`config.mk`:
```
export PLATFORM = asap7
export DESIGN_NAME = uart_tx_ctrl
export DESIGN_NICKNAME = d
export VERILOG_FILES = /design/src/rtl/uart_tx_ctrl.sv
export SDC_FILE = /design/constraint.sdc
export NUM_CORES = 1
export LEC_CHECK = 0
export ABC_AREA = 1
export CAP_MARGIN = 10
export CORE_MARGIN = 0.75
export CORE_UTILIZATION = 45
export CORNER = BC
export CTS_BUF_LIST = BUFx2_ASAP7_75t_R
export DETAILED_ROUTE_END_ITERATION = 10
export DONT_BUFFER_PORTS = 1
export GPL_TIMING_DRIVEN = 0
export HOLD_SLACK_MARGIN = 6.0
export SYNTH_ARGS = -nofsm -noshare
export SYNTH_HDL_FRONTEND = slang
export SYNTH_SLANG_ARGS = --single-unit
```
`constraint.sdc`:
```
# times in ps, capacitances in fF
create_clock -name clock -period 360 [get_ports clock]
set_input_delay 18 -clock clock [delete_from_list [all_inputs] [get_ports clock]]
set_output_delay 18 -clock clock [all_outputs]
set_load 0.5 [all_outputs]
```
`src/rtl/uart_tx_ctrl.sv`:
```
// Memory-mapped UART transmit controller: snoops CPU stores into a byte FIFO and
// sequences the uart_tx start/ready handshake one byte at a time.
module uart_tx_ctrl #(
    parameter logic [11:0] DATA_ADDR   = 12'h801,
    parameter logic [11:0] STATUS_ADDR = 12'h800,
    parameter int unsigned DEPTH       = 8
) (
    input  logic                     clock,
    input  logic                     n_rst,
    input  logic [11:0]              bus_addr,
    input  logic [15:0]              bus_wdata,
    input  logic                     bus_we,
    input  logic                     tx_ready,
    output logic                     tx_start,
    output logic [7:0]               tx_data,
    output logic [15:0]              status,
    output logic [$clog2(DEPTH):0]   count
);

    localparam int unsigned PtrW = $clog2(DEPTH);
    localparam int unsigned CntW = PtrW + 1;
    localparam logic [CntW-1:0] FullCount = CntW'(DEPTH);

    localparam logic [1:0] StIdle  = 2'd0;
    localparam logic [1:0] StStart = 2'd1;
    localparam logic [1:0] StWait  = 2'd2;

    logic [1:0]      state_q, state_d;
    logic [PtrW-1:0] wr_ptr_q, wr_ptr_d;
    logic [PtrW-1:0] rd_ptr_q, rd_ptr_d;
    logic [CntW-1:0] count_q, count_d;
    logic [7:0]      tx_data_q, tx_data_d;
    logic            tx_start_q, tx_start_d;
    logic            overflow_q, overflow_d;
    logic [7:0]      mem_q [DEPTH];

    logic push_req, ctrl_req, full, push, pop, flush, busy;

    assign push_req = bus_we && (bus_addr == DATA_ADDR);
    assign ctrl_req = bus_we && (bus_addr == STATUS_ADDR);
    assign full     = (count_q == FullCount);
    // Full is judged on the pre-edge count, so a same-edge pop never rescues a push.
    assign push     = push_req && !full;
    assign pop      = (state_q == StIdle) && (count_q != '0) && tx_ready;
    assign flush    = ctrl_req && bus_wdata[1];

    always_comb begin
        state_d    = state_q;
        tx_start_d = tx_start_q;
        tx_data_d  = tx_data_q;
        case (state_q)
            StIdle: begin
                if (pop) begin
                    state_d    = StStart;
                    tx_start_d = 1'b1;
                    tx_data_d  = mem_q[rd_ptr_q];
                end
            end
            StStart: begin
                if (!tx_ready) begin
                    state_d    = StWait;
                    tx_start_d = 1'b0;
                end
            end
            StWait: begin
                if (tx_ready) begin
                    state_d = StIdle;
                end
            end
            default: begin
                state_d    = StIdle;
                tx_start_d = 1'b0;
            end
        endcase
    end

    // A flush discards queued entries only; the byte already in tx_data still goes out.
    always_comb begin
        wr_ptr_d = wr_ptr_q;
        rd_ptr_d = rd_ptr_q;
        count_d  = count_q;
        if (flush) begin
            wr_ptr_d = '0;
            rd_ptr_d = '0;
            count_d  = '0;
        end else begin
            if (push) begin
                wr_ptr_d = wr_ptr_q + 1'b1;
            end
            if (pop) begin
                rd_ptr_d = rd_ptr_q + 1'b1;
            end
            if (push && !pop) begin
                count_d = count_q + 1'b1;
            end else if (!push && pop) begin
                count_d = count_q - 1'b1;
            end
        end
    end

    always_comb begin
        overflow_d = overflow_q;
        if (ctrl_req && bus_wdata[0]) begin
            overflow_d = 1'b0;
        end
        if (push_req && full) begin
            overflow_d = 1'b1;
        end
    end

    always_ff @(posedge clock or negedge n_rst) begin
        if (!n_rst) begin
            state_q    <= StIdle;
            wr_ptr_q   <= '0;
            rd_ptr_q   <= '0;
            count_q    <= '0;
            tx_data_q  <= 8'h00;
            tx_start_q <= 1'b0;
            overflow_q <= 1'b0;
        end else begin
            state_q    <= state_d;
            wr_ptr_q   <= wr_ptr_d;
            rd_ptr_q   <= rd_ptr_d;
            count_q    <= count_d;
            tx_data_q  <= tx_data_d;
            tx_start_q <= tx_start_d;
            overflow_q <= overflow_d;
        end
    end

    always_ff @(posedge clock) begin
        if (push) begin
            mem_q[wr_ptr_q] <= bus_wdata[7:0];
        end
    end

    assign busy     = (state_q != StIdle) || (count_q != '0);
    assign status   = {12'b0, overflow_q, full, busy, !full};
    assign count    = count_q;
    assign tx_start = tx_start_q;
    assign tx_data  = tx_data_q;

endmodule

```
### Word-level counts from Yosys, hierarchy flattened

Memories as Yosys holds them, arrays and structs flattened. A register that Yosys moved wholly into a read port is not among the register bits.
Cells that the tools add are included.

* $add $sub $neg: 4
* equality and inequality tests: 8
* multiplexer cells: 18
* bitwise operators: 1
* reduce and logical (&&, ||, !) cells: 25

Operators with widths (number)
* $eq A12 B12 Y1 const B: 2
* $mux W3: 4
* $mux W4: 3
* $logic_and A1 B1 Y1: 10
* $reduce_bool A2 Y1: 4
* $add A3 B1 Y3 const B: 2
* $mux W1: 6
* $mux W2: 3
* $ne A2 B2 Y1 const B: 3
* $pmux W2 S3: 1
* $reduce_and A3 Y1: 2
* $add A4 B1 Y4 const B: 1
* $eq A4 B4 Y1 const B: 1
* $logic_not A1 Y1: 4
* $reduce_bool A4 Y1: 1
* $sub A4 B1 Y4 const B: 1
* $pmux W1 S3: 1
* $reduce_bool A3 Y1: 1
* $eq A2 B1 Y1 const B: 1
* $eq A2 B2 Y1 const B: 1
* $logic_not A2 Y1: 1
* $reduce_and A2 Y1: 1
* $logic_or A1 B1 Y1: 1
* $not A1 Y1: 1

* bits in registers: 14
* RAM bits: 64
* input port bits: 32
* output and inout port bits: 29
* logic and storage cells: 63
* memories kept: 1

Memory list
* mem_q: depth 8, bits a word 8, rd ports 1, clocked after memory_dff 1, write ports 1, line 35 `logic [7:0] mem_q [DEPTH];`

### Logic depth before layout (Yosys ltp)

Gate-level depths: netlist of run 1.

* depth after elaboration: 8
* mapped depth: 12

### Worst setup path before layout of run 1

OpenSTA, ideal clock, no wires.

* kind: register to register
* start point: reg count_q[1] (netlist: count[1])
* end point: reg count_q[2] (netlist: count[2])
* setup time: 14.7 ps
* arrival: 205.2 ps
* setup slack: 140.0 ps
* cell stages (with the launch flop): 8
* buffers on the path: 0
* path through: DFFASRHQNx1 AND3x4 NAND2x2 NAND3x2 NOR2x2 XOR2x2 XOR2x2 AO21x1

* elaborated cells on any way between the ends: 16
* those cells by class: 2 x add/sub; 1 x eq/ne; 3 x mux; 10 x reduce/logical

RTL lines
* start: declaration: line 31 `logic [CntW-1:0] count_q, count_d;`
* start signal: assignment: line 124 `count_q <= count_d;`
* $eq A4 B4 Y1 *: line 41 `assign full = (count_q == FullCount);`
* $logic_not A1 Y1 *
* via status[0]: line 16 `output logic [15:0] status,`
* $logic_and A1 B1 Y1 *: line 43 `assign push = push_req && !full;`
* $logic_and A1 B1 Y1 / $logic_not A1 Y1 (equally long branches): line 93, 95
* $mux W4 / $logic_and A1 B1 Y1 (equally long branches): line 93, 95
* $mux W4 / $reduce_bool A3 Y1 (equally long branches)

The timed path passes the listed nets; every way through them passes the cells marked *. The select of a mux whose other input is x is not followed.
A chain may end at the register's enable or synchronous reset.

### Final worst setup path of run 1

* start point: reg count_q[1] (netlist: count[1])
* end point: mem mem_q[3][6]

* cells in the longest elaborated chain, start to end: 5

Ends and longest elaborated chain
* $eq A4 B4 Y1: line 41
* $logic_not A1 Y1
* via status[0]: line 16
* $logic_and A1 B1 Y1: line 43
* $mux W1: line 132 `if (push) begin`
* $mux W1 (implied by the code): line 133 `mem_q[wr_ptr_q] <= bus_wdata[7:0];`
* end: declaration: line 35

The timed path passes the listed nets, and every way through them passes these cells.

==> run_results.csv, run 1 <==
group,metric,value,unit
status,outcome,"completed",
sta,fin_skew,5.203,ps
cells_and_area,area_growth,13.68,%
power,finalPower,1.168,mW
power,irDropWorstVdd,4.368,mV
routing,dr.pass1.iters,4,
global_route,grt_pass1_vias,3816,
synthesis,synth_seq_area_share,42.87,%
clock_network,clk_latency,51,ps
routing,drtIter0Drc,99,
clock_network,numCtsBuffers,9,
synthesis,postSynthAreaPerCell,0.1360,um^2
routing,drtAntennaViolNets,0,
min_path,hp-class,"primary input to flip-flop",
critical_path,worstPathArrival,289,ps
synthesis,ys_warn_count,1,
floorplan,initial_core_util,46.09,%
floorplan,rows,43,
routing,wl_per_cell,1.860,um
sta,rsz0062_at_grt,"no",
critical_path,r2r_cells,10,
sta,tns,0,ps
cells_and_area,utilization,52.39,%
clock_network,cts_buffer_depth,2,
sta,fin_ws,113.6,ps
sta,finalSetupViolCount,0,
global_route,grt_first_pass_wirelength,1904,um
placement,post-place-ws,126.4,ps
routing,wl_m4,90,um
routing,routed_via_density,6.402,
critical_path,critPathLaunchType,"flip-flop",
sta,fmax,4058,MHz
min_path,holdPathStages,4,
sta,relSlewSlack,76.22,%
floorplan,chipWidth,13.33,um
min_path,hp-start,"bus_wdata[1]",
critical_path,worstPathRequired,403,ps
synthesis,synth_top_area_share,29.63,%
placement,hpwl,850.4,um
clock_network,cts_tree,"done",
sta,report.final.slew_viol_count,0,
cells_and_area,final_common_cell,"AO21x1",
global_route,gr-total-overflow,0,
placement,portBuffers,0,
sta,fin_crit,246.4,ps
critical_path,r2r_start,"count[1]$_DFFE_PN0P_",
synthesis,syn-instance-count,463,
power,leakagePower,42.71,nW
floorplan,core_area,136.7,um^2
floorplan,die_h,13.33,um
cells_and_area,mostFrequentLayoutCells,"AO21x1 (94), BUFx2 (86), NOR2x1 (76)",
routing,wl_m3,539,um
critical_path,endpoint_kind,"flip-flop",
synthesis,netlist_area,62.99,um^2
flow_run,maxCapViolations,0,
cells_and_area,antennaDiodeCount,0,
placement,globalplace.congestion,0.5500,
synthesis,yosysUniqueCellTypes,34,
floorplan,dieArea,177.7,um^2
routing,drt-m2-wl,541,um
placement,placed_area,66.89,um^2
cells_and_area,drive_above_1_share,33.09,%
floorplan,ios,61,
synthesis,synth_area_leader_cell,"DFFHQNx1",
routing,drc_errors,0,
sta,tightest_slew,76.10,ps
sta,finalHoldViolCount,0,
clock_network,cts-root-buf,"BUFx2",
critical_path,rr_endpoint,"mem_q[3][6]$_DFFE_PP_",
critical_path,r2r_slack,114,ps
cells_and_area,layout.nets,586,
synthesis,synth-seq-cells,86,
min_path,holdPathEnd,"rd_ptr_q[2]$_DFFE_PN0P_",
synthesis,netlist_top_cells_area,"DFFHQNx1 (30%), DFFASRHQNx1 (13%), AO21x1 (13%)",
power,power_density,16310,mW/mm^2
routing,num_vias,4129,
routing,wirelength,1200,um
global_route,grt_usage,8.624,%
clock_network,htree_levels,3,
critical_path,path_max_fanout,10,
sta,finalCritPeriodShare,68.45,%
clock_network,numClockSinks,86,
clock_network,clk_pin_slew,32,ps
critical_path,worstSetupPathType,"flip-flop to flip-flop",
cells_and_area,final_area,71.60,um^2
global_route,grt_max_degree,23,
## cell type report
| cell class | count | area, um^2 |
|---|---|---|
| Buffer | 45 | 4.753 |
| Clock buffer | 10 | 0.7290 |
| Clock inverter | 6 | 0.4811 |
| Fill cell | 725 | 65.07 |
| Inverter | 38 | 1.691 |
| Multi-Input combinational cell | 292 | 29.45 |
| Sequential cell | 86 | 27.00 |
| Tap cell | 86 | 2.508 |
| Tie cell | 34 | 1.487 |
| Timing Repair Buffer | 48 | 3.499 |
## power by group
group          switching, mW  internal (mW)  leakage [nW]
clock                  0.133         0.0473         0.777
combinational          0.274          0.270          31.5
sequential            0.0327          0.410          10.4
total                  0.439          0.728          42.7
## cells in the mapped netlist
| cell | instances |
|---|---|
| NOR2x2 | 11 |
| AND3x1 | 15 |
| OA21x2 | 18 |
| XOR2x2 | 6 |
| NAND2x1 | 11 |
| AO22x1 | 1 |
| OAI21x1 | 5 |
| NAND3x2 | 1 |
| OA211x2 | 8 |
| OA221x2 | 4 |
| AO21x1 | 94 |
| INVx1 | 36 |
| MAJx2 | 1 |
| AO32x1 | 1 |
| AO21x2 | 16 |
| AND2x2 | 6 |
| NAND2x2 | 1 |
| DFFHQNx1 | 64 |
| BUFx2 | 28 |
| TIEHIx1 | 1 |
| AOI21x1 | 2 |
| OAI22x1 | 8 |
| AND5x1 | 1 |
| TIELOx1 | 1 |
| NOR3x1 | 2 |
| BUFx6f | 15 |
| NOR2x1 | 76 |
| XOR2x1 | 1 |
| AND4x1 | 1 |
| XNOR2x2 | 1 |
| BUFx12f | 2 |
| DFFASRHQNx1 | 22 |
| INVx2 | 2 |
| AND3x4 | 1 |
## repair_timing
item                      4_1_cts  5_1_grt
hold buffers                   48        0
setup buffers                   0        0
hold endpoints to repair       91        0
resized for setup               0        0
## cell families after synthesis
logic type / synth area share [%]
AO/OA/AOI/OAI: 25.07
XOR/XNOR: 2.060
adder cells (fa/ha/maj): 0.2083
buffers and inverters: 10.23
flip-flops: 42.87
other: 0.1389
AND/OR/NAND/NOR: 19.42
## layer usage
layer	part of all wire [%]	vias to the layer above	GRT usage [%]
M7	0	-	0
M6	0	0	0
M5	2.4	0	2.288
M4	7.5	44	2.430
M3	45	180	15.97
M2	45	2244	21.62
M1	-	1661	-
## worst max-delay path by stage
stage | from | endpoint | slack, ps | cells after the start
after detailed placement | count[1]$_DFFE_PN0P_ | mem_q[3][6]$_DFFE_PP_ | 126 | 9
final | count[1]$_DFFE_PN0P_ | mem_q[3][6]$_DFFE_PP_ | 114 | 10
after CTS | count[1]$_DFFE_PN0P_ | mem_q[3][6]$_DFFE_PP_ | 115 | 10
after floorplan | count[1]$_DFFE_PN0P_ | count[2]$_DFFE_PN0P_ | 140 | 7
after global placement | count[1]$_DFFE_PN0P_ | mem_q[3][6]$_DFFE_PP_ | 127 | 9
after global routing | count[1]$_DFFE_PN0P_ | mem_q[3][6]$_DFFE_PP_ | 107 | 10
## metrics by stage
step,hold slack (ps),instances
floorplan,1.097,495
global placement,1.500,581
detailed placement,1.520,581
CTS,7.634,645
global route,7.696,645
finish,9.485,645
## critical path, stage by stage (launching register included)
cell and delay [ps]:
DFFASRHQNx1 63, AND3x4 28, NAND2x2 9, NAND3x2 33, NOR2x2 17, AND3x1 17, BUFx6f 16, BUFx12f 17
NOR2x2 7, AO21x2 12, BUFx2 12
## state kept, by name (all words and copies together), names as in the netlist
register / flops
count: 4
mem_q: 64
overflow_q: 1
rd_ptr_q: 3
state_q: 2
tx_data: 8
tx_start: 1
wr_ptr_q: 3
No activity file was read; power rests on OpenSTA's default activity.
==> run 2, diff against run 1 <==
ABC_AREA = 0   (was 1)
clock period = 210 ps   (was 360 ps; I/O delays follow)
==> run 2 against run 1 <==
  * The flow now finishes with violations (setup timing)
  * Largest cell class unchanged
  * Final area grew 17%
  * Count of clock-buffer cells in the layout stayed put
  * Cell count grew 13%
  * Synthesized area rose by 2.5%
  * Synthesized cell count rose by 6.5%
==> run_results.csv, run 2 <==
group,metric,value,unit
status,outcome,"finished, violations left",
status,violations,"setup timing",
cells_and_area,utilization,59.22,%
synthesis,synth_area_leader_cell,"DFFHQNx1",
sta,fin_crit,246.2,ps
clock_network,cts-root-buf,"BUFx2",
power,irDropWorstVdd,4.942,mV
critical_path,worstPathArrival,288,ps
routing,num_vias,4609,
synthesis,synthTopCellsByCount,"NAND2x1 (81), OA21x2 (65), DFFHQNx1 (64)",
synthesis,yosysUniqueCellTypes,30,
synthesis,netlist_top_cells_area,"DFFHQNx1 (29%), DFFASRHQNx1 (13%), NAND2x1 (11%)",
synthesis,synth_top_flop_cell,"DFFHQNx1",
cells_and_area,drive_above_1_share,53.88,%
synthesis,synth-seq-cells,86,
cells_and_area,largest_reg_flops,64,
sta,fmax,4062,MHz
critical_path,r2r_cells,10,
clock_network,cts_buffer_depth,2,
floorplan,die_h,13.48,um
routing,wl_per_cell,1.855,um
placement,placed_area,69.20,um^2
sta,finalHoldViolCount,0,
flow_run,maxCapViolations,0,
clock_network,clk_latency,50,ps
sta,finalCritPeriodShare,117.2,%
routing,drtIter0Drc,102,
sta,report.final.slew_viol_count,0,
synthesis,synth_top_area_share,28.92,%
cells_and_area,antennaDiodeCount,0,
clock_network,numClockSinks,86,
routing,drc_errors,0,
floorplan,rows,44,
routing,drtAntennaViolNets,0,
global_route,gr-total-overflow,0,
synthesis,synth_seq_area_share,41.84,%
placement,globalplace.congestion,0.5594,
floorplan,initial_core_util,45.52,%
cells_and_area,nFillCells,774,
critical_path,endpoint_kind,"flip-flop",
placement,dpl.cell_count,613,
sta,relSlewSlack,76.51,%
power,power_density,21200,mW/mm^2
cells_and_area,area_growth,30.12,%
global_route,grt_usage,9.591,%
floorplan,chipWidth,13.48,um
routing,routed_via_density,6.296,
cells_and_area,seqCellArea,27.00,um^2
global_route,grt_max_degree,23,
sta,fin_ws,-36.17,ps
sta,finalSetupViolCount,66,
power,leakagePower,70.71,nW
min_path,hp-class,"primary input to flip-flop",
clock_network,htree_levels,3,
placement,hpwl,907.5,um
routing,dr.pass1.iters,3,
synthesis,netlist_area,64.53,um^2
floorplan,dieArea,181.6,um^2
global_route,grt_pass1_vias,4395,
cells_and_area,final_common_cell,"BUFx2",
sta,whs,8.978,ps
floorplan,ios,61,
cells_and_area,multiInputGateArea,32.27,um^2
clock_network,numCtsBuffers,9,
cells_and_area,largest_register,"mem_q",
cells_and_area,mostFrequentLayoutCells,"BUFx2 (88), OA21x2 (65), DFFHQNx1 (64)",
floorplan,core_area,141.8,um^2
cells_and_area,layout.nets,671,
min_path,holdPathStages,5,
cells_and_area,layout.cells.non_filler,732,
synthesis,ys_warn_count,1,
critical_path,path_max_fanout,7,
placement,portBuffers,0,
global_route,grt_first_pass_wirelength,2140,um
synthesis,syn-instance-count,493,
critical_path,critPathLaunchType,"flip-flop",
synthesis,postSynthAreaPerCell,0.1309,um^2
critical_path,worstSetupPathType,"flip-flop to flip-flop",
synthesis,yosysMostFrequentCell,"NAND2x1",
clock_network,clk_pin_slew,31,ps
synthesis,async_flop_share,25.58,%
sta,tightest_slew,75.16,ps
clock_network,cts_tree,"done",
sta,fin_skew,4.561,ps
cells_and_area,final_area,83.97,um^2
routing,wirelength,1358,um
critical_path,worstPathRequired,252,ps
sta,tns,-1965,ps
sta,rsz0062_at_grt,"yes",
[run 2: report_power, final]
part	total [mW]	switching (mW)	leakage [nW]	internal, mW
Combinational	0.716	0.360	59.5	0.356
Sequential	0.769	0.0681	10.5	0.701
Clock	0.295	0.218	0.680	0.0767
Total	1.78	0.647	70.7	1.13
[run 2: worst paths after layout]
kind | from | endpoint | slack, ps
worst max-delay path | count[2]$_DFFE_PN0P_ | mem_q[3][7]$_DFFE_PP_ | -36
worst min-delay path | bus_addr[1] | wr_ptr_q[2]$_DFFE_PN0P_ | 9
worst max register to register | count[2]$_DFFE_PN0P_ | mem_q[3][7]$_DFFE_PP_ | -36
worst min register to register | tx_data[5]$_DFFE_PN0P_ | tx_data[5]$_DFFE_PN0P_ | 38
max in group asynchronous | n_rst | tx_start$_DFFE_PN0P_ | 174
min in group asynchronous | n_rst | wr_ptr_q[2]$_DFFE_PN0P_ | 12
[run 2: what timing repair did]
item / CTS / global route
pin swaps: 19 / 9
hold buffers: 42 / 8
setup buffers: 50 / 3
hold endpoints to repair: 108 / 23
gates resized for setup: 36 / 41
setup endpoints to repair: 69 / 78
[run 2: cell type report]
| type | instances | area share (%) |
|---|---|---|
| well taps | 88 | 3.056 |
| clock buffers | 10 | 0.8682 |
| inverters | 62 | 3.351 |
| clock inverters | 6 | 0.4688 |
| flip-flops and latches | 86 | 32.16 |
| multi-input cells | 296 | 38.43 |
| repair buffers | 103 | 13.16 |
| tie cells | 34 | 1.771 |
| plain buffers | 47 | 6.737 |
[run 2: metrics by stage]
step / setup WS, ps / total power, mW
2_1_floorplan: -37.00 / 1.325
3_3_place_gp: -57.28 / 1.411
3_5_place_dp: -58.03 / 1.413
4_1_cts: -36.35 / 1.763
5_1_grt: -41.69 / 1.840
6_report: -36.17 / 1.780
[run 2: cells by family (layout without fill, tap and decap cells)]
kind of cell | after synthesis | count (layout) | share of synthesized area (%)
other cells | 2 | 34 | 0.1356
compound gates | 131 | 131 | 21.26
buf+inv | 109 | 228 | 12.49
flops | 86 | 86 | 41.84
simple gates | 157 | 157 | 22.28
xor+xnor | 8 | 8 | 1.988
[run 2: routing by layer]
layer  track usage [%]  routed length (um)
M2               22.36                 554
M3               19.30                 660
M4               2.351                 103
M5               2.718                  41
M6                   0                   0
M7                   0                   0
[run 2: critical path: stages (launching register included)]
cell and delay [ps]:
DFFASRHQNx1 53, INVx3 13, OR3x1 17, BUFx6f 15, INVx6 5, OR5x2 43
OR4x1 32, BUFx6f 19, BUFx12f 15, NAND2x2 7, OA21x2 16
==> run 3, diff against run 2 <==
CORE_MARGIN = 2   (was 0.75)
SETUP_SLACK_MARGIN = 2.0   (was default)
clock period = 313 ps   (was 210 ps; I/O delays follow)
==> run 3 against run 2 <==
  * The flow now finishes without violations
  * Hold slack got worse by 2.0 ps
  * Clock power shrank 33%
  * Cell count decreased by 7.1%
  * Count of clock-buffer cells in the layout grew 1
  * Setup slack better by 70 ps
  * Sequential power fell by 32%
  * Core utilization is 6.0 points lower
  * Via count shrank 6.0%
  * Global-route usage shrank 3.0 points
  * Final area down 13%
  * Power decreased by 35%
  * Critical path type unchanged
  * Largest cell class unchanged
==> run_results.csv, run 3 (synthesized netlist as in run 2, its figures left out) <==
group,metric,value,unit
global_route,grt_pass1_vias,4097,
floorplan,core_area,137.9,um^2
clock_network,clk_pin_slew,29,ps
placement,globalplace.congestion,0.5566,
critical_path,r2r_cells,11,
sta,rsz0062_at_grt,"no",
cells_and_area,mostFrequentLayoutCells,"BUFx2 (94), NAND2x1 (81), OA21x2 (65)",
power,irDropWorstVdd,3.943,mV
sta,finalHoldViolCount,0,
cells_and_area,final_area,73.44,um^2
cells_and_area,drive_above_1_share,41.41,%
sta,report.final.slew_viol_count,0,
power,finalPower,1.152,mW
power,power_density,15680,mW/mm^2
critical_path,crit_path_max_incr_delay,62,ps
routing,drtIter0Drc,96,
clock_network,cts_buffer_depth,2,
clock_network,numClockSinks,86,
routing,num_vias,4331,
cells_and_area,largest_reg_flops,64,
critical_path,critPathLaunchType,"flip-flop",
floorplan,ios,61,
placement,placed_area,68.44,um^2
clock_network,numCtsBuffers,9,
clock_network,cts_tree,"done",
clock_network,postCtsResizedCells,0,
placement,portBuffers,0,
status,outcome,"completed",
floorplan,chipWidth,15.98,um
global_route,grt_max_degree,23,
critical_path,r2r_start,"count[0]$_DFFE_PN0P_",
sta,tns,0,ps
min_path,hp-class,"primary input to asynchronous set/reset pin",
placement,hpwl,982.5,um
routing,wirelength,1367,um
routing,routed_via_density,6.369,
clock_network,cts-root-buf,"BUFx2",
global_route,gr-total-overflow,0,
global_route,grt_usage,6.565,%
critical_path,crit_chain,"NAND2x2 > OR3x1 > BUFx6f > INVx6 > OR5x1 > OR3x1 > BUFx3 > BUFx6f > NAND2x1 > OA21x2 > BUFx2",
cells_and_area,utilization,53.25,%
cells_and_area,layout.nets,621,
critical_path,critPathSlowestCell,"DFFASRHQNx1",
sta,whs,7.019,ps
sta,relSlewSlack,77.99,%
cells_and_area,largest_register,"mem_q",
clock_network,clk_latency,50,ps
critical_path,crit_cells,11,
critical_path,rr_endpoint,"mem_q[0][5]$_DFFE_PP_",
critical_path,crit_buf_inv,5,
critical_path,endpoint_kind,"flip-flop",
critical_path,r2r_slack,34,ps
flow_run,maxCapViolations,0,
floorplan,dieArea,255.2,um^2
clock_network,htree_levels,3,
critical_path,path_max_fanout,10,
critical_path,worstSetupPathType,"flip-flop to flip-flop",
global_route,grt_first_pass_wirelength,2146,um
floorplan,die_h,15.98,um
sta,fin_skew,4.223,ps
cells_and_area,final_common_cell,"BUFx2",
critical_path,worstPathRequired,356,ps
power,leakagePower,51.14,nW
routing,wl_per_cell,2.010,um
floorplan,rows,43,
cells_and_area,area_growth,13.80,%
sta,fmax,3582,MHz
sta,fin_crit,279.2,ps
critical_path,critical_path.top_delay_family,"simple AND/OR/NAND/NOR gates",
routing,drtAntennaViolNets,0,
sta,finalSetupViolCount,0,
critical_path,worstPathArrival,322,ps
cells_and_area,antennaDiodeCount,0,
sta,finalCritPeriodShare,89.19,%
routing,drc_errors,0,
floorplan,initial_core_util,46.79,%
sta,tightest_slew,70.45,ps
routing,dr.pass1.iters,3,
-- run 3: changes by cell type in the layout (fill, tap and decap cells not counted), sizes merged --
cell	before	now
BUF	160	111
INV	68	67
-- run 3: routing by layer --
layer  global-route usage (%)  routed length, um  share of wire, %  vias to the layer above
M1                          -                  -                 -                     1765
M2                      15.34                596                44                     2329
M3                      12.07                609                45                      193
M4                      1.976                100               7.3                       44
M5                      2.755                 61               4.5                        0
M6                          0                  0                 0                        0
M7                          0                  0                 0                        -
-- run 3: worst reg2reg max path, stage delays in order (launching register included) --
cell and delay [ps]:
DFFASRHQNx1 62, NAND2x2 19, OR3x1 17, BUFx6f 15, INVx6 6, OR5x1 44
OR3x1 30, BUFx3 21, BUFx6f 20, NAND2x1 9, OA21x2 16, BUFx2 12
-- run 3: area by class of cell --
class	instances	area, um^2
Fill cell	759	64.49
Multi-Input combinational cell	296	29.38
Sequential cell	86	27.00
Buffer	47	5.249
Timing Repair Buffer	53	3.864
Inverter	62	2.814
Tap cell	86	2.508
Tie cell	34	1.487
Clock buffer	11	0.8019
Clock inverter	5	0.3353
-- run 3: worst max-delay path by stage --
stage,from,slack (ps),endpoint
2_1_floorplan,count[0]$_DFFE_PN0P_,66,mem_q[5][6]$_DFFE_PP_
3_3_place_gp,count[1]$_DFFE_PN0P_,46,mem_q[1][5]$_DFFE_PP_
3_5_place_dp,count[1]$_DFFE_PN0P_,46,mem_q[1][5]$_DFFE_PP_
4_1_cts,count[1]$_DFFE_PN0P_,36,mem_q[0][5]$_DFFE_PP_
5_1_grt,count[0]$_DFFE_PN0P_,27,mem_q[0][5]$_DFFE_PP_
6_report,count[0]$_DFFE_PN0P_,34,mem_q[0][5]$_DFFE_PP_
-- run 3: where the power goes --
part	total, mW	internal (mW)	switching, mW
Combinational	0.432	0.207	0.225
Sequential	0.522	0.470	0.0521
Clock	0.197	0.0538	0.144
-- run 3: stage by stage --
stage               instances  setup WS [ps]
detailed placement        611          46.19
floorplan                 525          65.94
global route              680          26.64
global placement          611          45.65
finish                    680          33.84
CTS                       678          35.98
-- run 3: timing repair --
action	in CTS	in global routing
setup buffers	0	0
hold buffers	51	2
hold endpoints to repair	99	2
